This design was run with modified .lib files in place of the original ASAP7 PDK's. Gate delays, capacitances and power were changed (see the excerpt below), so these are not the results of the original ASAP7. The PDK's .lef, .gds and wire RC files are unchanged.

**src/rtl/data_mem_controller_pkg.sv**
```systemverilog
// Shared encodings for the MEM-stage data memory controller: access sizes,
// FSM states and the access legality check.
package data_mem_controller_pkg;

    typedef enum logic [1:0] {
        SIZE_BYTE    = 2'b00,
        SIZE_HALF    = 2'b01,
        SIZE_WORD    = 2'b10,
        SIZE_ILLEGAL = 2'b11
    } size_e;

    typedef enum logic [2:0] {
        ST_IDLE   = 3'd0,
        ST_LOAD   = 3'd1,
        ST_STORE  = 3'd2,
        ST_RMW_RD = 3'd3,
        ST_RMW_WR = 3'd4,
        ST_RESP   = 3'd5
    } state_e;

    // An access is rejected when misaligned for its size, of illegal size,
    // or when its byte address lies beyond the end of DataMemory.
    function automatic logic access_error(input size_e size,
                                          input logic [31:0] addr,
                                          input logic [31:0] mem_bytes);
        logic bad;
        bad = 1'b0;
        case (size)
            SIZE_HALF:    bad = addr[0];
            SIZE_WORD:    bad = (addr[1:0] != 2'b00);
            SIZE_ILLEGAL: bad = 1'b1;
            default:      bad = 1'b0;
        endcase
        if (addr >= mem_bytes) begin
            bad = 1'b1;
        end
        return bad;
    endfunction

endpackage

```
**src/rtl/data_mem_controller_lane_unit.sv**
```systemverilog
// Little-endian lane handling: extracts and extends the addressed byte/half
// of a memory word for loads, and splices store data into a word for RMW.
module data_mem_controller_lane_unit
    import data_mem_controller_pkg::*;
(
    input  logic [1:0]  size_i,
    input  logic        signed_i,
    input  logic [1:0]  addr_lo_i,
    input  logic [31:0] rd_word_i,
    output logic [31:0] load_data_o,
    input  logic [31:0] merge_word_i,
    input  logic [31:0] wdata_i,
    output logic [31:0] merged_o
);

    logic [3:0][7:0]  rd_bytes;
    logic [1:0][15:0] rd_halves;
    logic [7:0]       byte_lane;
    logic [15:0]      half_lane;
    logic             is_byte;
    logic             is_half;
    logic [31:0]      wdata_rep;
    logic [3:0]       lane_en;

    assign rd_bytes  = rd_word_i;
    assign rd_halves = rd_word_i;
    assign byte_lane = rd_bytes[addr_lo_i];
    assign half_lane = rd_halves[addr_lo_i[1]];
    assign is_byte   = (size_e'(size_i) == SIZE_BYTE);
    assign is_half   = (size_e'(size_i) == SIZE_HALF);

    always_comb begin
        load_data_o = rd_word_i;
        wdata_rep   = wdata_i;
        if (is_byte) begin
            load_data_o = {{24{signed_i & byte_lane[7]}}, byte_lane};
            wdata_rep   = {4{wdata_i[7:0]}};
        end else if (is_half) begin
            load_data_o = {{16{signed_i & half_lane[15]}}, half_lane};
            wdata_rep   = {2{wdata_i[15:0]}};
        end
    end

    // Store data is replicated across all lanes; the per-byte enable picks
    // which lanes take it and which keep the word read back from memory.
    genvar gi;
    generate
        for (gi = 0; gi < 4; gi++) begin : g_lane
            assign lane_en[gi] = is_byte ? (addr_lo_i == 2'(gi)) :
                                 is_half ? (addr_lo_i[1] == 1'(gi / 2)) : 1'b1;
            assign merged_o[8*gi+7 -: 8] = lane_en[gi] ? wdata_rep[8*gi+7 -: 8]
                                                       : merge_word_i[8*gi+7 -: 8];
        end
    endgenerate

endmodule

```
**src/rtl/data_mem_controller.sv**
```systemverilog
// MEM-stage controller that sequences loads, word stores and read-modify-write
// sub-word stores into a word-wide DataMemory with a combinational read port.
module data_mem_controller
    import data_mem_controller_pkg::*;
#(
    parameter int MEM_BYTES  = 4096,
    parameter int DATA_WIDTH = 32
) (
    input  logic                  clk_i,
    input  logic                  rst_i,
    input  logic                  req_i,
    input  logic                  req_write_i,
    input  logic [1:0]            req_size_i,
    input  logic                  req_signed_i,
    input  logic [31:0]           req_addr_i,
    input  logic [DATA_WIDTH-1:0] req_wdata_i,
    output logic                  busy_o,
    output logic                  done_o,
    output logic                  err_o,
    output logic [DATA_WIDTH-1:0] rdata_o,
    output logic [31:0]           mem_address_o,
    output logic [DATA_WIDTH-1:0] mem_write_data_o,
    output logic                  mem_write_o,
    output logic                  mem_read_o,
    input  logic [DATA_WIDTH-1:0] mem_read_data_i
);

    state_e                state_q;
    state_e                state_d;
    logic                  write_q;
    logic [1:0]            size_q;
    logic                  signed_q;
    logic [31:0]           addr_q;
    logic [DATA_WIDTH-1:0] wdata_q;
    logic [DATA_WIDTH-1:0] merge_q;
    logic [DATA_WIDTH-1:0] rdata_q;
    logic                  err_q;

    logic                  req_err;
    logic [DATA_WIDTH-1:0] load_data;
    logic [DATA_WIDTH-1:0] merged_word;

    assign req_err = access_error(size_e'(req_size_i), req_addr_i, 32'(MEM_BYTES));

    data_mem_controller_lane_unit u_lane (
        .size_i       (size_q),
        .signed_i     (signed_q),
        .addr_lo_i    (addr_q[1:0]),
        .rd_word_i    (mem_read_data_i),
        .load_data_o  (load_data),
        .merge_word_i (merge_q),
        .wdata_i      (wdata_q),
        .merged_o     (merged_word)
    );

    always_comb begin
        state_d          = state_q;
        mem_read_o       = 1'b0;
        mem_write_o      = 1'b0;
        mem_write_data_o = '0;
        case (state_q)
            ST_IDLE: begin
                if (req_i) begin
                    if (req_err) begin
                        state_d = ST_RESP;
                    end else if (!req_write_i) begin
                        state_d = ST_LOAD;
                    end else if (size_e'(req_size_i) == SIZE_WORD) begin
                        state_d = ST_STORE;
                    end else begin
                        state_d = ST_RMW_RD;
                    end
                end
            end
            ST_LOAD: begin
                mem_read_o = 1'b1;
                state_d    = ST_RESP;
            end
            ST_STORE: begin
                mem_write_o      = 1'b1;
                mem_write_data_o = wdata_q;
                state_d          = ST_RESP;
            end
            ST_RMW_RD: begin
                mem_read_o = 1'b1;
                state_d    = ST_RMW_WR;
            end
            ST_RMW_WR: begin
                mem_write_o      = 1'b1;
                mem_write_data_o = merged_word;
                state_d          = ST_RESP;
            end
            ST_RESP: begin
                state_d = ST_IDLE;
            end
            default: begin
                state_d = ST_IDLE;
            end
        endcase
    end

    assign busy_o        = (state_q != ST_IDLE);
    assign done_o        = (state_q == ST_RESP);
    assign err_o         = err_q;
    assign rdata_o       = rdata_q;
    assign mem_address_o = {addr_q[31:2], 2'b00};

    // Err and RData only change on the edge that enters RESP, so they stay
    // stable from one Done pulse to the next.
    always_ff @(posedge clk_i or posedge rst_i) begin
        if (rst_i) begin
            state_q  <= ST_IDLE;
            write_q  <= 1'b0;
            size_q   <= 2'b00;
            signed_q <= 1'b0;
            addr_q   <= '0;
            wdata_q  <= '0;
            merge_q  <= '0;
            rdata_q  <= '0;
            err_q    <= 1'b0;
        end else begin
            state_q <= state_d;
            case (state_q)
                ST_IDLE: begin
                    if (req_i) begin
                        write_q  <= req_write_i;
                        size_q   <= req_size_i;
                        signed_q <= req_signed_i;
                        addr_q   <= req_addr_i;
                        wdata_q  <= req_wdata_i;
                        if (req_err) begin
                            err_q   <= 1'b1;
                            rdata_q <= '0;
                        end
                    end
                end
                ST_LOAD: begin
                    rdata_q <= load_data;
                    err_q   <= 1'b0;
                end
                ST_STORE, ST_RMW_WR: begin
                    err_q <= 1'b0;
                end
                ST_RMW_RD: begin
                    merge_q <= mem_read_data_i;
                end
                default: begin
                end
            endcase
        end
    end

    logic unused_write;
    assign unused_write = write_q;

endmodule

```
**config.mk**
```make
export PLATFORM = asap7
export DESIGN_NAME = data_mem_controller
export DESIGN_NICKNAME = d
export VERILOG_FILES = /design/src/rtl/data_mem_controller_pkg.sv /design/src/rtl/data_mem_controller_lane_unit.sv /design/src/rtl/data_mem_controller.sv
export SDC_FILE = /design/constraint.sdc
export NUM_CORES = 1
export LEC_CHECK = 0
export BC_NLDM_LIB_FILES = /design/modified/asap7sc7p5t_AO_RVT_FF_nldm_211120.lib /design/modified/asap7sc7p5t_INVBUF_RVT_FF_nldm_220122.lib /design/modified/asap7sc7p5t_OA_RVT_FF_nldm_211120.lib /design/modified/asap7sc7p5t_SIMPLE_RVT_FF_nldm_211120.lib /design/modified/asap7sc7p5t_SEQ_RVT_FF_nldm_220123.lib
export BUFFER_PORTS_ARGS = -buffer_cell BUFx2_ASAP7_75t_R
export CAP_MARGIN = 5
export CORE_UTILIZATION = 50
export CORNER = BC
export CTS_CLUSTER_DIAMETER = 30
export CTS_CLUSTER_SIZE = 30
export DETAILED_ROUTE_END_ITERATION = 10
export PLACE_DENSITY_LB_ADDON = 0.25
export REMOVE_ABC_BUFFERS = 1
export SETUP_SLACK_MARGIN = 20.0
export SYNTH_ARGS = -nofsm -noshare
export SYNTH_HDL_FRONTEND = slang
export SYNTH_SLANG_ARGS = --single-unit
```
**constraint.sdc**
```tcl
# times in ps, capacitances in fF
create_clock -name clk_i -period 300 [get_ports clk_i]
set_input_delay 15 -clock clk_i [delete_from_list [all_inputs] [get_ports clk_i]]
set_output_delay 15 -clock clk_i [all_outputs]
set_load 5 [all_outputs]
```
**asap7_excerpts/config.mk**
```make
# Some lines of asap7/config.mk
# A value set with ?= is a default, which the design's own settings replace.
export DONT_USE_CELLS          = *x1p*_ASAP7* *xp*_ASAP7*
export DONT_USE_CELLS          += SDF* ICG*
export IO_PLACER_H             ?= M4
export IO_PLACER_V             ?= M5
export PLACE_DENSITY ?= 0.60
export MIN_ROUTING_LAYER       ?= M2
export MIN_CLK_ROUTING_LAYER   ?= M4
export MAX_ROUTING_LAYER       ?= M7
```
**asap7_excerpts/tech.lef**
```lef
# Some lines of asap7/lef/asap7_tech_1x_201209.lef
LAYER M1
  TYPE ROUTING ;
  DIRECTION VERTICAL ;
  PITCH 0.036 ;
  WIDTH 0.018 ;
END M1
LAYER M2
  TYPE ROUTING ;
  DIRECTION HORIZONTAL ;
  WIDTH 0.018 ;
  PITCH 0.045 0.036 ;
END M2
LAYER M3
  TYPE ROUTING ;
  DIRECTION VERTICAL ;
  PITCH 0.036 ;
  WIDTH 0.018 ;
END M3
LAYER M4
  TYPE ROUTING ;
  DIRECTION HORIZONTAL ;
  PITCH 0.048 ;
  WIDTH 0.024 ;
END M4
LAYER M5
  TYPE ROUTING ;
  DIRECTION VERTICAL ;
  PITCH 0.048 ;
  WIDTH 0.024 ;
END M5
LAYER M6
  TYPE ROUTING ;
  DIRECTION HORIZONTAL ;
  PITCH 0.064 ;
  WIDTH 0.032 ;
END M6
LAYER M7
  TYPE ROUTING ;
  DIRECTION VERTICAL ;
  PITCH 0.064 ;
  WIDTH 0.032 ;
  TYPE ROUTING ;
  DIRECTION VERTICAL ;
END M7
# Some lines of asap7/lef/asap7sc7p5t_28_R_1x_220121a.lef
SITE asap7sc7p5t
  CLASS CORE ;
  SIZE 0.054 BY 0.270 ;
END asap7sc7p5t
```
**asap7_excerpts/setRC.tcl**
```tcl
# Some lines of asap7/setRC.tcl
# kohm/um and fF/um, for estimates until the routed wires are extracted.
set_layer_rc -layer M2 -resistance 4.62311E-02 -capacitance 1.84542E-01
set_layer_rc -layer M3 -resistance 3.63251E-02 -capacitance 1.53955E-01
set_layer_rc -layer M4 -resistance 2.03083E-02 -capacitance 1.89434E-01
set_layer_rc -layer M5 -resistance 1.93005E-02 -capacitance 1.71593E-01
set_layer_rc -layer M6 -resistance 1.18619E-02 -capacitance 1.76146E-01
set_layer_rc -layer M7 -resistance 1.25311E-02 -capacitance 1.47030E-01
set_wire_rc -signal -resistance 3.23151E-02 -capacitance 1.73323E-01
set_wire_rc -clock -resistance 5.13971E-02 -capacitance 1.44549E-01
```
**asap7_excerpts/modified/cells.lib**
```liberty
/* modified .lib (not the original values) */
/* An excerpt, not the whole library; the values are the modified ones that the flow read. Cells:
   for some kinds of gate, the type with the most total area after synthesis of the first run. It
   also covers part of the worst setup path after synthesis of the first run. Some of that path's
   arcs have their delay table, with only the index points near the path's slews and loads. Where
   several tables fit an arc's edges, the slowest sets its delay; tables that set no delay on this
   path are left out. The other tables are samples, cut to their first index points. All files have
   the units and conditions of the first. Other cells, attributes and tables are omitted. */
/* /design/modified/asap7sc7p5t_AO_RVT_FF_nldm_211120.lib (modified) */
library (asap7sc7p5t_AO_RVT_FF_nldm_211120) {
  delay_model : table_lookup;
  capacitive_load_unit (1,ff);
  leakage_power_unit : "1pW";
  time_unit : "1ps";
  voltage_unit : "1V";
  nom_voltage : 0.77;
  lu_table_template (delay_template_7x7_x1) {
    variable_1 : input_net_transition;
    variable_2 : total_output_net_capacitance;
  }
  cell (AO21x1_ASAP7_75t_R) {
    area : 0.08748;
    leakage_power () {
      value : 80.3748;
    }
    pin (Y) {
      direction : output;
      function : "(A1 * A2) + (B)";
    }
    pin (A1) {
      direction : input;
      capacitance : 0.477406;
    }
    pin (A2) {
      direction : input;
      capacitance : 0.488313;
    }
    pin (B) {
      direction : input;
      capacitance : 0.488537;
    }
  }
  cell (AO32x1_ASAP7_75t_R) {
    area : 0.11664;
    pin (Y) {
      direction : output;
      function : "(A1 * A2 * A3) + (B1 * B2)";
      timing () {
        related_pin : "A3";
        timing_sense : positive_unate;
        timing_type : combinational;
        when : "(A1 * A2 * B1 * !B2)";
        cell_fall (delay_template_7x7_x1) {
          index_1 ("5, 10");
          index_2 ("0.72, 1.44");
          values ( \
            "22.0262, 24.5213", \
            "23.2157, 25.7162" \
          );
        }
      }
    }
    pin (A1) {
      direction : input;
      capacitance : 0.428068;
    }
    pin (A2) {
      direction : input;
      capacitance : 0.361697;
    }
    pin (A3) {
      direction : input;
      capacitance : 0.398435;
    }
    pin (B1) {
      direction : input;
      capacitance : 0.37415;
    }
    pin (B2) {
      direction : input;
      capacitance : 0.341179;
    }
  }
}
/* /design/modified/asap7sc7p5t_INVBUF_RVT_FF_nldm_220122.lib (modified) */
library (asap7sc7p5t_INVBUF_RVT_FF_nldm_211120) {
  lu_table_template (delay_template_7x7_x1) {
    variable_1 : input_net_transition;
    variable_2 : total_output_net_capacitance;
  }
  cell (BUFx2_ASAP7_75t_R) {
    area : 0.0729;
    leakage_power () {
      value : 106.114;
    }
    pin (Y) {
      direction : output;
      function : "A";
      timing () {
        related_pin : "A";
        timing_sense : positive_unate;
        timing_type : combinational;
        cell_fall (delay_template_7x7_x1) {
          index_1 ("5, 10");
          index_2 ("2.88, 5.76");
          values ( \
            "10.9238, 13.5947", \
            "12.0716, 14.7219" \
          );
        }
      }
    }
    pin (A) {
      direction : input;
      capacitance : 0.54819;
    }
  }
  cell (BUFx3_ASAP7_75t_R) {
    area : 0.08748;
    pin (Y) {
      direction : output;
      function : "A";
      timing () {
        related_pin : "A";
        timing_sense : positive_unate;
        timing_type : combinational;
        cell_fall (delay_template_7x7_x1) {
          index_1 ("5, 10, 20, 40");
          index_2 ("1.44, 2.88, 5.76, 11.52, 23.04");
          values ( \
            "8.52271, 9.64999, 11.5515, 14.9099, 21.2632", \
            "9.65244, 10.7806, 12.6773, 16.037, 22.3999", \
            "11.8114, 12.9369, 14.8372, 18.2059, 24.5637", \
            "15.0198, 16.2355, 18.22, 21.655, 28.043" \
          );
        }
      }
    }
    pin (A) {
      direction : input;
      capacitance : 0.658837;
    }
  }
  cell (INVx1_ASAP7_75t_R) {
    area : 0.04374;
    leakage_power () {
      value : 30.9854;
    }
    pin (Y) {
      direction : output;
      function : "!A";
      timing () {
        related_pin : "A";
        timing_sense : negative_unate;
        timing_type : combinational;
        cell_rise (delay_template_7x7_x1) {
          index_1 ("5, 10");
          index_2 ("0.72, 1.44");
          values ( \
            "5.5599, 7.67398", \
            "7.14212, 9.4742" \
          );
        }
      }
    }
    pin (A) {
      direction : input;
      capacitance : 0.663205;
    }
  }
}
/* /design/modified/asap7sc7p5t_OA_RVT_FF_nldm_211120.lib (modified) */
library (asap7sc7p5t_OA_RVT_FF_nldm_211120) {
  lu_table_template (delay_template_7x7_x1) {
    variable_1 : input_net_transition;
    variable_2 : total_output_net_capacitance;
  }
  power_lut_template (power_template_7x7_x1) {
    variable_1 : input_transition_time;
    variable_2 : total_output_net_capacitance;
  }
  cell (OA211x2_ASAP7_75t_R) {
    area : 0.11664;
    pin (Y) {
      direction : output;
      function : "(A1 * B * C) + (A2 * B * C)";
      timing () {
        related_pin : "A2";
        timing_sense : positive_unate;
        timing_type : combinational;
        cell_fall (delay_template_7x7_x1) {
          index_1 ("5, 10, 20");
          index_2 ("1.44, 2.88");
          values ( \
            "24.0429, 27.0638", \
            "25.4421, 28.4511", \
            "28.746, 31.7553" \
          );
        }
      }
    }
    pin (A1) {
      direction : input;
      capacitance : 0.378816;
    }
    pin (A2) {
      direction : input;
      capacitance : 0.399293;
    }
    pin (B) {
      direction : input;
      capacitance : 0.305912;
    }
    pin (C) {
      direction : input;
      capacitance : 0.313083;
    }
  }
  cell (OA21x2_ASAP7_75t_R) {
    area : 0.10206;
    leakage_power () {
      value : 156.279;
    }
    pin (Y) {
      direction : output;
      function : "(A1 * B) + (A2 * B)";
      internal_power () {
        related_pin : "B";
        when : "(!A1 * A2)";
        rise_power (power_template_7x7_x1) {
          index_1 ("5, 10");
          index_2 ("1.44, 2.88");
          values ( \
            "0.179091, 0.187379", \
            "0.174225, 0.181962" \
          );
        }
      }
    }
    pin (A1) {
      direction : input;
      capacitance : 0.43285;
    }
    pin (A2) {
      direction : input;
      capacitance : 0.453943;
    }
    pin (B) {
      direction : input;
      capacitance : 0.445425;
    }
  }
}
/* /design/modified/asap7sc7p5t_SIMPLE_RVT_FF_nldm_211120.lib (modified) */
library (asap7sc7p5t_SIMPLE_RVT_FF_nldm_250407) {
  lu_table_template (delay_template_7x7) {
    variable_1 : input_net_transition;
    variable_2 : total_output_net_capacitance;
  }
  power_lut_template (power_template_7x7) {
    variable_1 : input_transition_time;
    variable_2 : total_output_net_capacitance;
  }
  cell (AND2x2_ASAP7_75t_R) {
    area : 0.08748;
    cell_leakage_power : 106.012;
    leakage_power () {
      value : 106.012;
    }
    pin (Y) {
      direction : output;
      function : "(A * B)";
      timing () {
        related_pin : "A";
        timing_sense : positive_unate;
        timing_type : combinational;
        cell_fall (delay_template_7x7) {
          index_1 ("20, 40, 80");
          index_2 ("1.44, 2.88");
          values ( \
            "22.5899, 25.1633", \
            "28.593, 31.28", \
            "37.0956, 40.0068" \
          );
        }
      }
    }
    pin (A) {
      direction : input;
      capacitance : 0.429801;
    }
    pin (B) {
      direction : input;
      capacitance : 0.438528;
    }
  }
  cell (MAJx2_ASAP7_75t_R) {
    area : 0.13122;
    cell_leakage_power : 199.898;
    leakage_power () {
      value : 199.898;
    }
    pin (Y) {
      direction : output;
      function : "(A * B) + (A * C) + (B * C)";
      timing () {
        related_pin : "A";
        timing_sense : positive_unate;
        timing_type : combinational;
        cell_rise (delay_template_7x7) {
          index_1 ("5, 10, 20");
          index_2 ("1.44, 2.88");
          values ( \
            "15.4061, 17.7897", \
            "16.7451, 19.125", \
            "19.3938, 21.7666" \
          );
        }
      }
    }
    pin (A) {
      direction : input;
      capacitance : 0.541273;
    }
    pin (B) {
      direction : input;
      capacitance : 1.02557;
    }
    pin (C) {
      direction : input;
      capacitance : 0.883189;
    }
  }
  cell (NAND2x1_ASAP7_75t_R) {
    area : 0.08748;
    cell_leakage_power : 83.9762;
    leakage_power () {
      value : 83.9762;
    }
    pin (Y) {
      direction : output;
      function : "(!A) + (!B)";
      timing () {
        related_pin : "A";
        timing_sense : negative_unate;
        timing_type : combinational;
        cell_rise (delay_template_7x7) {
          index_1 ("5, 10");
          index_2 ("0.72, 1.44");
          values ( \
            "5.42846, 6.83004", \
            "6.57579, 7.98574" \
          );
        }
      }
      internal_power () {
        related_pin : "B";
        rise_power (power_template_7x7) {
          index_1 ("5, 10");
          index_2 ("0.72, 1.44, 2.88");
          values ( \
            "0.3082, 0.336963, 0.36328", \
            "0.281097, 0.306051, 0.335077" \
          );
        }
      }
    }
    pin (A) {
      direction : input;
      capacitance : 0.852394;
    }
    pin (B) {
      direction : input;
      capacitance : 0.853634;
    }
  }
  cell (NOR2x1_ASAP7_75t_R) {
    area : 0.08748;
    cell_leakage_power : 51.3776;
    leakage_power () {
      value : 51.3776;
    }
    pin (Y) {
      direction : output;
      function : "(!A * !B)";
      timing () {
        related_pin : "A";
        timing_sense : negative_unate;
        timing_type : combinational;
        cell_rise (delay_template_7x7) {
          index_1 ("5, 10, 20");
          index_2 ("0.72, 1.44");
          values ( \
            "5.69748, 7.28375", \
            "6.72087, 8.35777", \
            "8.03932, 9.99096" \
          );
        }
      }
    }
    pin (A) {
      direction : input;
      capacitance : 1.14391;
    }
    pin (B) {
      direction : input;
      capacitance : 1.1594;
    }
  }
  cell (OR3x1_ASAP7_75t_R) {
    area : 0.08748;
    cell_leakage_power : 82.2716;
    leakage_power () {
      value : 82.2716;
    }
    pin (Y) {
      direction : output;
      function : "(A) + (B) + (C)";
      timing () {
        related_pin : "A";
        timing_sense : positive_unate;
        timing_type : combinational;
        cell_rise (delay_template_7x7) {
          index_1 ("5, 10, 20");
          index_2 ("0.72, 1.44, 2.88");
          values ( \
            "10.2851, 12.4281, 16.4448", \
            "11.734, 13.8797, 17.9041", \
            "13.713, 15.8896, 19.9691" \
          );
        }
      }
    }
    pin (A) {
      direction : input;
      capacitance : 0.660232;
    }
    pin (B) {
      direction : input;
      capacitance : 0.619319;
    }
    pin (C) {
      direction : input;
      capacitance : 0.652731;
    }
  }
  cell (TIEHIx1_ASAP7_75t_R) {
    area : 0.04374;
    cell_leakage_power : 1.1243;
    leakage_power () {
      value : 1.1243;
    }
    pin (H) {
      direction : output;
      function : "1";
    }
  }
}
/* /design/modified/asap7sc7p5t_SEQ_RVT_FF_nldm_220123.lib (modified) */
library (asap7sc7p5t_SEQ_RVT_FF_nldm_220123) {
  lu_table_template (delay_template_7x7) {
    variable_1 : input_net_transition;
    variable_2 : total_output_net_capacitance;
  }
  power_lut_template (passive_power_template_7x1) {
    variable_1 : input_transition_time;
  }
  cell (DFFASRHQNx1_ASAP7_75t_R) {
    area : 0.37908;
    leakage_power () {
      value : 238.339;
    }
    pin (QN) {
      direction : output;
      function : "IQN";
      timing () {
        related_pin : "CLK";
        timing_sense : non_unate;
        timing_type : rising_edge;
        cell_fall (delay_template_7x7) {
          index_1 ("5, 10");
          index_2 ("1.44, 2.88, 5.76");
          values ( \
            "27.4997, 31.7945, 38.3451", \
            "28.545, 32.8403, 39.3889" \
          );
        }
      }
    }
    pin (CLK) {
      direction : input;
      capacitance : 0.447805;
      internal_power () {
        when : "(!D * !RESETN * !SETN * !QN)";
        rise_power (passive_power_template_7x1) {
          index_1 ("5, 10, 20");
          values ( \
            "0.291015, 0.286804, 0.282726" \
          );
        }
      }
    }
    pin (D) {
      direction : input;
      capacitance : 0.554852;
    }
    pin (RESETN) {
      direction : input;
      capacitance : 0.714589;
    }
    pin (SETN) {
      direction : input;
      capacitance : 1.03637;
    }
    ff (IQN,IQNN) {
      clear : "!SETN";
      clocked_on : "CLK";
      next_state : "!D";
      preset : "!RESETN";
    }
  }
}
```
(results with the modified .lib)
# Word level (Yosys, flattened, before mapping)
# Index checks and enable logic that the tools add are counted.
dict set report op_classes {
  n_lt_le_gt_ge 3
  reduce_logical 13
  bitwise 3
  n_mux 34
  eq_ne 14
}
# cell n
set ops {}
lappend ops {{2-to-1 mux 32 bit} 6}
lappend ops {{one-hot mux 32 bit (2 select lines)} 2}
lappend ops {{2-to-1 mux 8 bit} 5}
lappend ops {{greater-or-equal comparator 32 x 13 -> 1 bit, second input constant} 1}
lappend ops {{2-to-1 mux 16 bit} 2}
lappend ops {{binary-select mux 8 bit (select 2 bit)} 1}
lappend ops {{2-to-1 mux 1 bit} 12}
lappend ops {{one-hot mux 3 bit (3 select lines)} 1}
lappend ops {{equality test 2 bit, second input constant} 4}
lappend ops {{equality test 2 x 1 -> 1 bit, second input constant} 3}
lappend ops {{equality test 3 x 2 -> 1 bit, second input constant} 2}
lappend ops {{equality test 3 bit, second input constant} 2}
lappend ops {{2-to-1 mux 3 bit} 2}
lappend ops {{AND reduction 3 bit} 2}
lappend ops {{nonzero test 2 bit} 3}
lappend ops {{zero test 2 bit} 2}
lappend ops {{!= test 2 bit, second input constant} 2}
lappend ops {{OR reduction 2 bit} 2}
lappend ops {{equality test 3 x 1 -> 1 bit, second input constant} 1}
lappend ops {{zero test 3 bit} 1}
lappend ops {{< comparator 2 x 3 -> 1 bit, second input constant} 1}
lappend ops {{one-hot mux 1 bit (3 select lines)} 1}
lappend ops {{nonzero test 3 bit} 1}
lappend ops {{OR reduction 3 bit} 1}
lappend ops {{other kinds (6)} 7}
dict set report totals {
  in_bits 103
  out_inout_bits 101
  register_bits 135
  elab_cells 75
}

# Longest topological paths before layout
# Gate-level depths: netlist of the first run.
dict set report logic_depth {
  ltp_word 6
  mapped_depth 8
  depth_no_buf 5
}

# Modules after synthesis
# A second synthesis of the first run with hierarchy kept.
dict set report unflattened {
  cells_unflattened 1017
  area_unflattened_um2 126.904
}
# mod n_inst area_per_inst_um2 cells_per_inst seq_area_each_um2
set by_module_without_submodules {}
lappend by_module_without_submodules {data_mem_controller 1 98.575 707 51.176}
lappend by_module_without_submodules {data_mem_controller_lane_unit 1 28.329 310 0.000}

# Least setup slack after synthesis of the first run
# Ideal clock, no wire load.
dict set report synth_timing {
  kind {reg-to-output}
  start {register size_q[1]}
  end {output port mem_write_data_o[10]}
  required_time_ps 285.0
  path_slack_ps 128.3
  n_path_buf 3
  arrival_ps 156.7
  path_stages_with_launch 8
  path_cell_list {DFFASRHQNx1 > AND2x2 > BUFx3 > BUFx3 > OA211x2 > AO21x1 > AO32x1 > BUFx2}
}
dict set report synth_between {
  elab_chain_len 5
  elab_cells_between_ends 7
  cone_classes {eq/ne: 1; mux: 5; reduce/logical: 1}
}
# item line_no
set synth_lines {}
lappend synth_lines {{from (decl)} data_mem_controller.sv:31} ;# logic [1:0] size_q;
lappend synth_lines {{from (signal assigned)} data_mem_controller.sv:127} ;# size_q <= req_size_i;
lappend synth_lines {{equality test 2 x 1 -> 1 bit} data_mem_controller_lane_unit.sv:30} ;# assign is_half = (size_e'(size_i) == SIZE_HALF);
lappend synth_lines {{2-to-1 mux 1 bit} data_mem_controller_lane_unit.sv:50} ;# is_half ? (addr_lo_i[1] == 1'(gi / 2)) : 1'b1;
lappend synth_lines {{2-to-1 mux 1 bit} data_mem_controller_lane_unit.sv:49} ;# assign lane_en[gi] = is_byte ? (addr_lo_i == 2'(gi)) :
lappend synth_lines {{2-to-1 mux 8 bit *} data_mem_controller_lane_unit.sv:51} ;# assign merged_o[8*gi+7 -: 8] = lane_en[gi] ? wdata_rep[8*gi+7 -: 8]
lappend synth_lines {{one-hot mux 32 bit (2 select lines) *} data_mem_controller.sv:61} ;# case (state_q)
lappend synth_lines {{to (decl)} data_mem_controller.sv:22} ;# output logic [DATA_WIDTH-1:0] mem_write_data_o,
# Mark *: on every way between the ends. The rest lies on a longest branch, timed or not.

# Worst setup path after layout of the first run
dict set report layout_timing {
  start {register size_q[1]}
  end {output port mem_write_data_o[13]}
}
# Same word-level chain as after synthesis.

# Cells and area after synthesis of the first run, for the excerpt's cell types
# lib_cell n area_um2
set synth_cell_usage {}
lappend synth_cell_usage {DFFASRHQNx1 135 51.176}
lappend synth_cell_usage {NAND2x1 133 11.635}
lappend synth_cell_usage {OA21x2 114 11.635}
lappend synth_cell_usage {BUFx2 104 7.582}
lappend synth_cell_usage {AO21x1 64 5.599}
lappend synth_cell_usage {INVx1 101 4.418}
lappend synth_cell_usage {AO32x1 27 3.149}
lappend synth_cell_usage {AND2x2 31 2.712}
lappend synth_cell_usage {OA211x2 20 2.333}
lappend synth_cell_usage {OR3x1 15 1.312}
lappend synth_cell_usage {NOR2x1 10 0.875}
lappend synth_cell_usage {BUFx3 7 0.612}
lappend synth_cell_usage {MAJx2 1 0.131}
lappend synth_cell_usage {TIEHIx1 1 0.044}
lappend synth_cell_usage {{types not in the excerpt (20)} 103 12.451}
lappend synth_cell_usage {total 866 115.663}

# Worst setup path after synthesis of the first run, arc by arc
# Ideal clock, no wire load.
dict set report synth_path_start {
  kind {reg-to-output}
  launch_clk_at_ps 0.0
}
# lib_cell pins edges input_transition_ps load_cap_fF cell_delay_ps t_out_ps
set synth_path_arcs {}
lappend synth_path_arcs {DFFASRHQNx1 CLK->QN rise->fall 0.0 4.97 35.5 35.5}
lappend synth_path_arcs {AND2x2 A->Y fall->fall 25.0 0.66 22.7 58.2}
lappend synth_path_arcs {BUFx3 A->Y fall->fall 6.7 7.89 13.2 71.3}
lappend synth_path_arcs {BUFx3 A->Y fall->fall 11.3 4.64 12.2 83.6}
lappend synth_path_arcs {OA211x2 A2->Y fall->fall 7.7 0.49 22.8 106.4}
lappend synth_path_arcs {AO21x1 B->Y fall->fall 9.6 0.40 15.2 121.5}
lappend synth_path_arcs {AO32x1 A3->Y fall->fall 5.8 0.55 21.6 143.2}
lappend synth_path_arcs {BUFx2 A->Y fall->fall 8.1 5.00 13.6 156.7}
dict set report synth_path_end {
  arrival_ps 156.7
  required_time_ps 285.0
  path_slack_ps 128.3
}

(results with the modified .lib)
==> results of run 1 <==
## area by class of cell
class,count,share of cell area
multi-input cells,511,0.3396
repair buffers,399,0.1951
flip-flops and latches,135,0.3406
inverters,102,0.03018
clock inverters,7,0.003202
well taps,112,0.02173
tie cells,137,0.03988
clock buffers,23,0.02969
## layout by cell type (no fill, tap or decap), types with 10 or more instances in the layout
cell         count
BUFx2          392
NAND2x1        133
TIEHIx1        135
AND3x1          26
BUFx10          16
INVx1          100
AO21x2          14
OAI22x1         16
AND2x2          31
AO221x1         12
DFFASRHQNx1    135
OR3x1           15
AO32x1          27
OA211x2         20
NOR2x1          10
AO21x1          64
OA21x2         114
## worst max-delay path, cell delays in order, from the launching register on
cell	delay, ps
DFFASRHQNx1	56
INVx4	29
AO21x1	34
OA211x2	34
AO21x1	16
AO32x1	23
BUFx2	14
## worst paths after layout
path,from,to,slack (ps),depth (start not counted)
setup / recovery,size_q[1]$_DFFE_PP0P_,mem_write_data_o[13],31,6
hold / removal,mem_read_data_i[25],merge_q[25]$_DFFE_PP0P_,0.8,3
setup reg to reg,state_q[1]$_DFFE_PP0P_,signed_q$_DFFE_PP0P_,51,4
hold reg to reg,err_o$_DFFE_PP0P_,err_o$_DFFE_PP0P_,30,1
max in group asynchronous,rst_i,rdata_o[21]$_DFFE_PP0P_,221,3
min in group asynchronous,rst_i,wdata_q[24]$_DFFE_PP0P_,5,2
## through the flow
stage / hold WS, ps / area [µm²]
detailed placement: 29.38 / 131.5
floorplan: 23.97 / 112.7
finish: 0.7940 / 150.3
CTS: 0.09564 / 149.9
global placement: 28.99 / 131.5
global route: 0.1288 / 150.3
## report_power, final
| part | internal, W | leakage (nW) | switching, W | total, W |
|---|---|---|---|---|
| sequential | 0.000843 | 19.3 | 0.000219 | 0.00106 |
| combinational | 0.00107 | 65.8 | 0.00115 | 0.00221 |
| clock | 0.000427 | 5.40 | 0.000253 | 0.000680 |
| total | 0.00234 | 90.6 | 0.00162 | 0.00396 |
## repair_timing
item	in CTS	in global routing
hold buffers	185	5
hold endpoints to repair	101	5
endpoints found under the setup margin	0	0
## sequential cells by signal, summed over array words and instances, names as in the netlist
signal,cells
rdata_o,32
state_q,3
merge_q,32
signed_q,1
wdata_q,32
err_o,1
size_q,2
addr_q,32
## cell families after synthesis
| kind of cell | share of synthesized area |
|---|---|
| other cells | 0.0007563 |
| buf+inv | 0.1156 |
| simple gates | 0.1776 |
| flops | 0.4425 |
| fa+ha+maj | 0.001135 |
| compound gates | 0.2624 |
## layer usage
metal | global-route usage | part of all wire | up-vias
M7 | 0 | 0 | -
M5 | 0.03274 | 0.036 | 0
M3 | 0.2369 | 0.50 | 758
M6 | 0 | 0 | 0
M1 | - | - | 3593
M4 | 0.03922 | 0.12 | 143
M2 | 0.2681 | 0.34 | 5162
==> flow_summary.yaml, run 1 <==
run_status:
  status: "complete, no violations"
floorplanning:
  die_area_um2: 296.2
  start_util: 0.5041
  rows: 56
  core_region_area_um2: 229.4
  die_w_um: 17.21
  ios: 204
  die_h_um: 17.21
drt:
  vias: 9656
  antenna_left: 0
  wl_per_cell_um: 2.034
  drt-m2-wl_um: 999
  wl_m4_um: 349
  avgViaCountPerCell: 6.771
  drtIter0Drc: 250
  route.m3.wl_um: 1449
  routed_wl_um: 2900
  drc: 0
  drtPass1Iterations: 6
cts:
  cts_buffer_depth: 2
  cts_max_level: 4
  root_buffer: "BUFx4"
  post_cts_resize_count: 0
  cts_setup_buffers: 0
  cts_buffers: 17
  cts_tree: "built"
  cts.sinks: 135
  clk_pin_slew_ps: 9
  worstSkewPairLatency_ps: 42
worst_setup_path:
  worstPathArrival_ps: 254
  endpoint_kind: "output pin"
  crit_required_ps: 285
  critPathKind: "flip-flop to output pin"
  crit_path_start_kind: "flip-flop"
  cp_max_fo: 28
timing:
  finalWorstSetupSlack_ps: 31.15
  final.setup.tns_ps: 0
  fmax_mhz: 3720
  relSlewSlack: 0.001072
  finalWorstPathRequiredPeriod_ps: 268.9
  worst-slew-pin-transition_ps: 319.7
  finClkSkew_ps: 2.459
  post-route-period-util: 0.8962
  rsz0062_at_grt: "no"
  slew_violations: 0
  setup_viol: 0
  finalHoldViolCount: 0
yosys:
  synth.area.top_cells: "DFFASRHQNx1 (44%), NAND2x1 (10%), OA21x2 (10%)"
  ys_warn_count: 1
  yosys-top-cells-count: "DFFASRHQNx1 (135), NAND2x1 (133), OA21x2 (114), BUFx2 (104), INVx1 (101)"
  synth_top_area_share: 0.4425
  synth.distinct_cells: 34
  synthArstFlopShare: 1.000
  syn_inst: 866
  dominantRegCellSynth: "DFFASRHQNx1"
  synth_most_common_cell: "DFFASRHQNx1"
  synth_area_um2: 115.7
  yosys.area.top_type: "DFFASRHQNx1"
  avgSynthCellArea_um2: 0.1336
  ys_ff_latch: 135
  seq_area_frac_synth: 0.4425
placed_design:
  gp_congestion: 0.5717
  pre_cts_ws_ps: 76.89
  dp.cells: 1206
  port_buffers: 201
  hpwlAfterDp_um: 1981
final_layout:
  nets: 1406
  post-route-util: 0.6549
  drive_gt1_frac: 0.4741
  seqCellArea_um2: 51.18
  multi_input_area_um2: 51.03
  fillers: 1300
  fin_cells: 1426
  area_growth_pct: 29.91
  num_antenna_cells: 0
grt:
  track_usage: 0.1176
  first_global_vias: 8932
  grt_overflow: 0
  grt_pass1_wl_um: 4516
  grt_max_degree: 136
power_and_ir_drop:
  p_total_w: 0.003956
  power_density_mw_per_mm2: 26330
  p_leak_nw: 90.56
  peakVddDrop_mv: 7.767
flow_run:
  maxCapViolCount: 0
hold_path:
  hold_class: "input pin to flip-flop"
Power figures use the tool's default switching activity.
==> run 2: changes to the inputs <==
--- a/config.mk
+++ b/config.mk
@@ -8,7 +8,9 @@
 export BC_NLDM_LIB_FILES = /design/modified/asap7sc7p5t_AO_RVT_FF_nldm_211120.lib /design/modified/asap7sc7p5t_INVBUF_RVT_FF_nldm_220122.lib /design/modified/asap7sc7p5t_OA_RVT_FF_nldm_211120.lib /design/modified/asap7sc7p5t_SIMPLE_RVT_FF_nldm_211120.lib /design/modified/asap7sc7p5t_SEQ_RVT_FF_nldm_220123.lib
 export BUFFER_PORTS_ARGS = -buffer_cell BUFx2_ASAP7_75t_R
 export CAP_MARGIN = 5
-export CORE_UTILIZATION = 50
+export CELL_PAD_IN_SITES_DETAIL_PLACEMENT = 0
+export CELL_PAD_IN_SITES_GLOBAL_PLACEMENT = 2
+export CORE_UTILIZATION = 36
 export CORNER = BC
 export CTS_CLUSTER_DIAMETER = 30
 export CTS_CLUSTER_SIZE = 30
@@ -16,6 +18,7 @@
 export PLACE_DENSITY_LB_ADDON = 0.25
 export REMOVE_ABC_BUFFERS = 1
 export SETUP_SLACK_MARGIN = 20.0
+export SLEW_MARGIN = 20
 export SYNTH_ARGS = -nofsm -noshare
 export SYNTH_HDL_FRONTEND = slang
 export SYNTH_SLANG_ARGS = --single-unit
(results with the modified .lib)
==> run 2 against run 1 <==
Against the previous run: global-route usage is 1.9 points lower; die area is 34% higher; power is 1.7% higher; final cell count is 2.4% higher; clock power is 9.6% higher; design area is 1.4% higher; critical path depth stayed put; core utilization is 18 points lower; fmax is 1.1% higher; non-clock buffer count is 13 higher; setup slack better by 3.0 ps; critical endpoint is now mem_write_data_o[10]; largest cell class unchanged.
==> flow_summary.yaml, run 2 (synthesized netlist as in run 1, its figures left out) <==
hold_path:
  hold_class: "input pin to flip-flop"
  hold_start: "req_write_i"
floorplanning:
  rows: 66
  start_util: 0.3631
  die_area_um2: 397.0
  core_region_area_um2: 318.5
  ios: 204
  die_w_um: 19.92
  die_h_um: 19.92
flow_run:
  maxCapViolCount: 0
grt:
  grt_overflow: 0
  track_usage: 0.09882
  grt_max_degree: 136
  grt_pass1_wl_um: 4821
  first_global_vias: 9070
power_and_ir_drop:
  peakVddDrop_mv: 6.442
  p_leak_nw: 92.11
  power_density_mw_per_mm2: 26410
timing:
  slew_violations: 0
  rsz0062_at_grt: "no"
  finClkSkew_ps: 2.632
  setup_viol: 0
  hold_ws_ps: 3.630
  worst-slew-pin-transition_ps: 213.1
  relSlewSlack: 0.3339
  post-route-period-util: 0.8861
  finalWorstPathRequiredPeriod_ps: 265.8
  finalHoldViolCount: 0
  final.setup.tns_ps: 0
  fmax_mhz: 3762
placed_design:
  hpwlAfterDp_um: 2206
  port_buffers: 201
  gp_congestion: 0.5525
drt:
  wl_per_cell_um: 2.183
  drtIter0Drc: 151
  vias: 9704
  antenna_left: 0
  avgViaCountPerCell: 6.647
  drtPass1Iterations: 4
  routed_wl_um: 3187
  drc: 0
worst_setup_path:
  worstPathArrival_ps: 251
  cp_max_fo: 31
  crit_start: "size_q[1]$_DFFE_PP0P_"
  cpMaxStageDelayCell: "DFFASRHQNx1"
  crit_chain: "BUFx3, AND2x2, OA211x2, AO21x1, AO32x1, BUFx2"
  timing.rr.start: "size_q[0]$_DFFE_PP0P_"
  critPathKind: "flip-flop to output pin"
  slowest_delay_ps: 44
  endpoint_kind: "output pin"
  crit_path_start_kind: "flip-flop"
  crit_required_ps: 285
cts:
  cts_buffer_depth: 2
  clk_pin_slew_ps: 8
  cts_buffers: 17
  cts_max_level: 4
  cts_tree: "built"
  root_buffer: "BUFx4"
  cts.sinks: 135
  cts_setup_buffers: 0
  post_cts_resize_count: 0
  worstSkewPairLatency_ps: 43
final_layout:
  fillers: 1843
  mostFrequentLayoutCells: "BUFx2 (403), DFFASRHQNx1 (135), TIEHIx1 (135), NAND2x1 (133), OA21x2 (114)"
  final_common_cell: "BUFx2"
  num_antenna_cells: 0
  nets: 1419
  area_growth_pct: 31.74
  drive_gt1_frac: 0.4797
run_status:
  status: "complete, no violations"
## run 2: changes by cell type in the layout (fill, tap and decap cells not counted), sizes merged
| cell | previous run | this run |
|---|---|---|
| INV | 109 | 107 |
| BUF | 422 | 438 |
## run 2: layer usage
metal | wire length [µm] | up-vias | GRT usage | part of all wire
M1 | - | 3620 | - | -
M2 | 1277 | 5441 | 0.2258 | 0.40
M3 | 1528 | 513 | 0.1967 | 0.48
M5 | 129 | 0 | 0.02792 | 0.040
M7 | 0 | - | 0 | 0
M6 | 0 | 0 | 0 | 0
M4 | 252 | 130 | 0.03344 | 0.079
## run 2: final timing paths
| check | slack, ps | end | depth (start not counted) |
|---|---|---|---|
| worst max-delay path | 34 | mem_write_data_o[10] | 6 |
| worst min-delay path | 4 | state_q[1]$_DFFE_PP0P_ | 5 |
| worst max register to register | 76 | rdata_o[18]$_DFFE_PP0P_ | 5 |
| worst min register to register | 28 | err_o$_DFFE_PP0P_ | 1 |
| max in group asynchronous | 218 | wdata_q[16]$_DFFE_PP0P_ | 4 |
| min in group asynchronous | 5 | addr_q[10]$_DFFE_PP0P_ | 3 |
## run 2: layout make-up
class | instances | area [µm²] | share of cell area
Sequential cell | 135 | 51.18 | 0.3359
Multi-Input combinational cell | 511 | 51.06 | 0.3351
Timing Repair Buffer | 412 | 30.30 | 0.1988
Tie cell | 137 | 5.992 | 0.03933
Clock buffer | 26 | 5.132 | 0.03368
Inverter | 102 | 4.534 | 0.02976
Tap cell | 132 | 3.849 | 0.02526
Clock inverter | 5 | 0.3353 | 0.002201
## run 2: power breakdown
group / leakage, nW / internal, W / switching (W)
Sequential: 19.3 / 0.000843 / 0.000213
Clock: 6.08 / 0.000485 / 0.000260
Combinational: 66.7 / 0.00107 / 0.00116
## run 2: repair_timing
item | 4_1_cts | 5_1_grt
endpoints found under the hold margin | 102 | 6
hold buffers | 195 | 6
setup endpoints to repair | 0 | 0
## run 2: per-stage QoR
| step | setup WS (ps) | power, W | util | std cells | cell area, µm² |
|---|---|---|---|---|---|
| 6_report | 34.17 | 0.004025 | 0.4784 | 1460 | 152.4 |
| 5_1_grt | 23.53 | 0.004176 | 0.4784 | 1460 | 152.4 |
| 2_1_floorplan | -3.995 | 0.002703 | - | 885 | 112.7 |
| 3_5_place_dp | 81.67 | 0.003229 | 0.4152 | 1228 | 132.3 |
| 4_1_cts | 34.94 | 0.004043 | 0.4770 | 1454 | 151.9 |
| 3_3_place_gp | 82.54 | 0.003225 | 0.4152 | 1228 | 132.3 |
## run 2: critical path, delay by kind of cell (launching register included)
family / cells / cell delay [ps]
compound gates: 3 / 74
buf+inv: 2 / 36
flops: 1 / 44
simple gates: 1 / 43
==> run 3: changes to the inputs <==
--- a/config.mk
+++ b/config.mk
@@ -15,7 +15,7 @@
 export CTS_CLUSTER_DIAMETER = 30
 export CTS_CLUSTER_SIZE = 30
 export DETAILED_ROUTE_END_ITERATION = 10
-export PLACE_DENSITY_LB_ADDON = 0.25
+export PLACE_DENSITY = 0.85
 export REMOVE_ABC_BUFFERS = 1
 export SETUP_SLACK_MARGIN = 20.0
 export SLEW_MARGIN = 20
(results with the modified .lib)
==> run 3 against run 2 <==
Against the previous run: register-to-register slack worse by 12 ps; fmax up 1.8%; design area barely moved; clock power is 4.4% higher; sequential share of layout area about the same; global-route usage is 0.057 points higher; power increased by 0.74%; combinational power hardly changed; worst hold slack got worse by 2.8 ps; setup slack gained 4.7 ps; final cell count is 0.21% lower; sequential cell count stayed put.
==> flow_summary.yaml, run 3 (synthesized netlist as in run 1, its figures left out) <==
drt:
  wl_m4_um: 268
  route.m3.wl_um: 1511
  routed_wl_um: 3196
  drtPass1Iterations: 4
  drtIter0Drc: 265
  drc: 0
  highest_layer: "M5"
  antenna_left: 0
  drt-m2-wl_um: 1271
  avgViaCountPerCell: 6.714
  vias: 9783
  wl_per_cell_um: 2.194
cts:
  cts.sinks: 135
  post_cts_resize_count: 0
  root_buffer: "BUFx4"
  worstSkewPairLatency_ps: 43
  clk_pin_slew_ps: 11
  cts_tree: "built"
  cts_max_level: 4
  cts_buffer_depth: 2
  cts_setup_buffers: 0
  cts_buffers: 17
timing:
  finalHoldViolCount: 0
  post-route-period-util: 0.8703
  hold_ws_ps: 0.8360
  worst-slew-pin-transition_ps: 155.5
  finClkSkew_ps: 3.330
  relSlewSlack: 0.5141
  slew_violations: 0
  rsz0062_at_grt: "no"
  fmax_mhz: 3830
  finalWorstPathRequiredPeriod_ps: 261.1
  setup_viol: 0
  finalWorstSetupSlack_ps: 38.90
final_layout:
  mostFrequentLayoutCells: "BUFx2 (400), DFFASRHQNx1 (135), TIEHIx1 (135), NAND2x1 (133), OA21x2 (114)"
  area_growth_pct: 31.70
  fin_area_um2: 152.3
  fillers: 1793
  multi_input_area_um2: 51.06
  nets: 1415
  num_antenna_cells: 0
  final_common_cell: "BUFx2"
  seqCellArea_um2: 51.18
  drive_gt1_frac: 0.4785
worst_setup_path:
  crit_start: "addr_q[1]$_DFFE_PP0P_"
  slowest_delay_ps: 55
  timing.rr.start: "addr_q[1]$_DFFE_PP0P_"
  ff2ff_path_depth: 5
  critPathKind: "flip-flop to output pin"
  crit_chain: "INVx1, AO21x1, NAND2x1, AOI21x1, OAI22x1, BUFx2"
  endpoint_kind: "output pin"
  crit_path_start_kind: "flip-flop"
  crit_required_ps: 285
  cpMaxStageDelayCell: "DFFASRHQNx1"
  cp_max_fo: 22
  worstPathArrival_ps: 246
floorplanning:
  rows: 66
  die_w_um: 19.92
  core_region_area_um2: 318.5
  start_util: 0.3631
  die_area_um2: 397.0
  ios: 204
  die_h_um: 19.92
power_and_ir_drop:
  peakVddDrop_mv: 5.412
  p_leak_nw: 92.17
  p_total_w: 0.004054
  power_density_mw_per_mm2: 26620
grt:
  grt_max_degree: 136
  grt_pass1_wl_um: 4873
  grt_overflow: 0
  first_global_vias: 9076
  track_usage: 0.09939
placed_design:
  post_dp_cell_area_um2: 132.1
  pre_cts_ws_ps: 75.72
  port_buffers: 201
  hpwlAfterDp_um: 2222
  gp_congestion: 0.5565
flow_run:
  maxCapViolCount: 0
hold_path:
  hold_class: "input pin to asynchronous set/reset pin"
run_status:
  status: "complete, no violations"
-- run 3: cell count changes in the layout (fill, tap and decap cells not counted), sizes merged --
cell / before / now
INV: 107 / 109
BUF: 438 / 433
-- run 3: per-layer routing --
layer	track usage	vias to the layer above
M1	-	3614
M2	0.2351	5418
M3	0.1924	615
M4	0.02845	136
M5	0.03188	0
M6	0	0
M7	0	-
-- run 3: cell type report --
type                       count  share of cell area
tap                          132             0.02527
sequential                   135              0.3359
clock inverter                 7            0.003541
timing repair buffer         408              0.1968
tie                          137             0.03934
multi-input combinational    511              0.3352
clock buffer                  25             0.03417
inverter                     102             0.02977
-- run 3: repair_timing --
| item | 4_1_cts | 5_1_grt |
|---|---|---|
| setup endpoints to repair | 0 | 0 |
| hold endpoints to repair | 143 | 3 |
| hold buffers | 196 | 3 |
-- run 3: critical path: cells and delay by family, from the launching register on --
| kind | cells | cell delay, ps |
|---|---|---|
| AOI/OAI and AO/OA | 3 | 74 |
| buffers and inverters | 2 | 60 |
| DFF | 1 | 55 |
| and+or+nand+nor | 1 | 11 |
-- run 3: worst paths after layout --
path	end	slack, ps
min in group clk_i	merge_q[19]$_DFFE_PP0P_	3
worst max register to register	rdata_o[18]$_DFFE_PP0P_	64
max in group asynchronous	wdata_q[20]$_DFFE_PP0P_	230
worst max-delay path	mem_write_data_o[7]	39
worst min-delay path	wdata_q[11]$_DFFE_PP0P_	0.8
worst min register to register	err_o$_DFFE_PP0P_	28
-- run 3: per-stage QoR --
step                cells  TNS [ps]    util
detailed placement   1226         0  0.4147
global placement     1226         0  0.4147
finish               1457         0  0.4783
CTS                  1454         0  0.4776
floorplan             885    -11.99       -
global route         1457         0  0.4783
-- run 3: where the power goes --
part           switching [W]  internal (W)  total (W)
clock               0.000276      0.000502   0.000778
sequential          0.000223      0.000842    0.00107
combinational        0.00115       0.00106    0.00221
total                0.00165       0.00240    0.00405
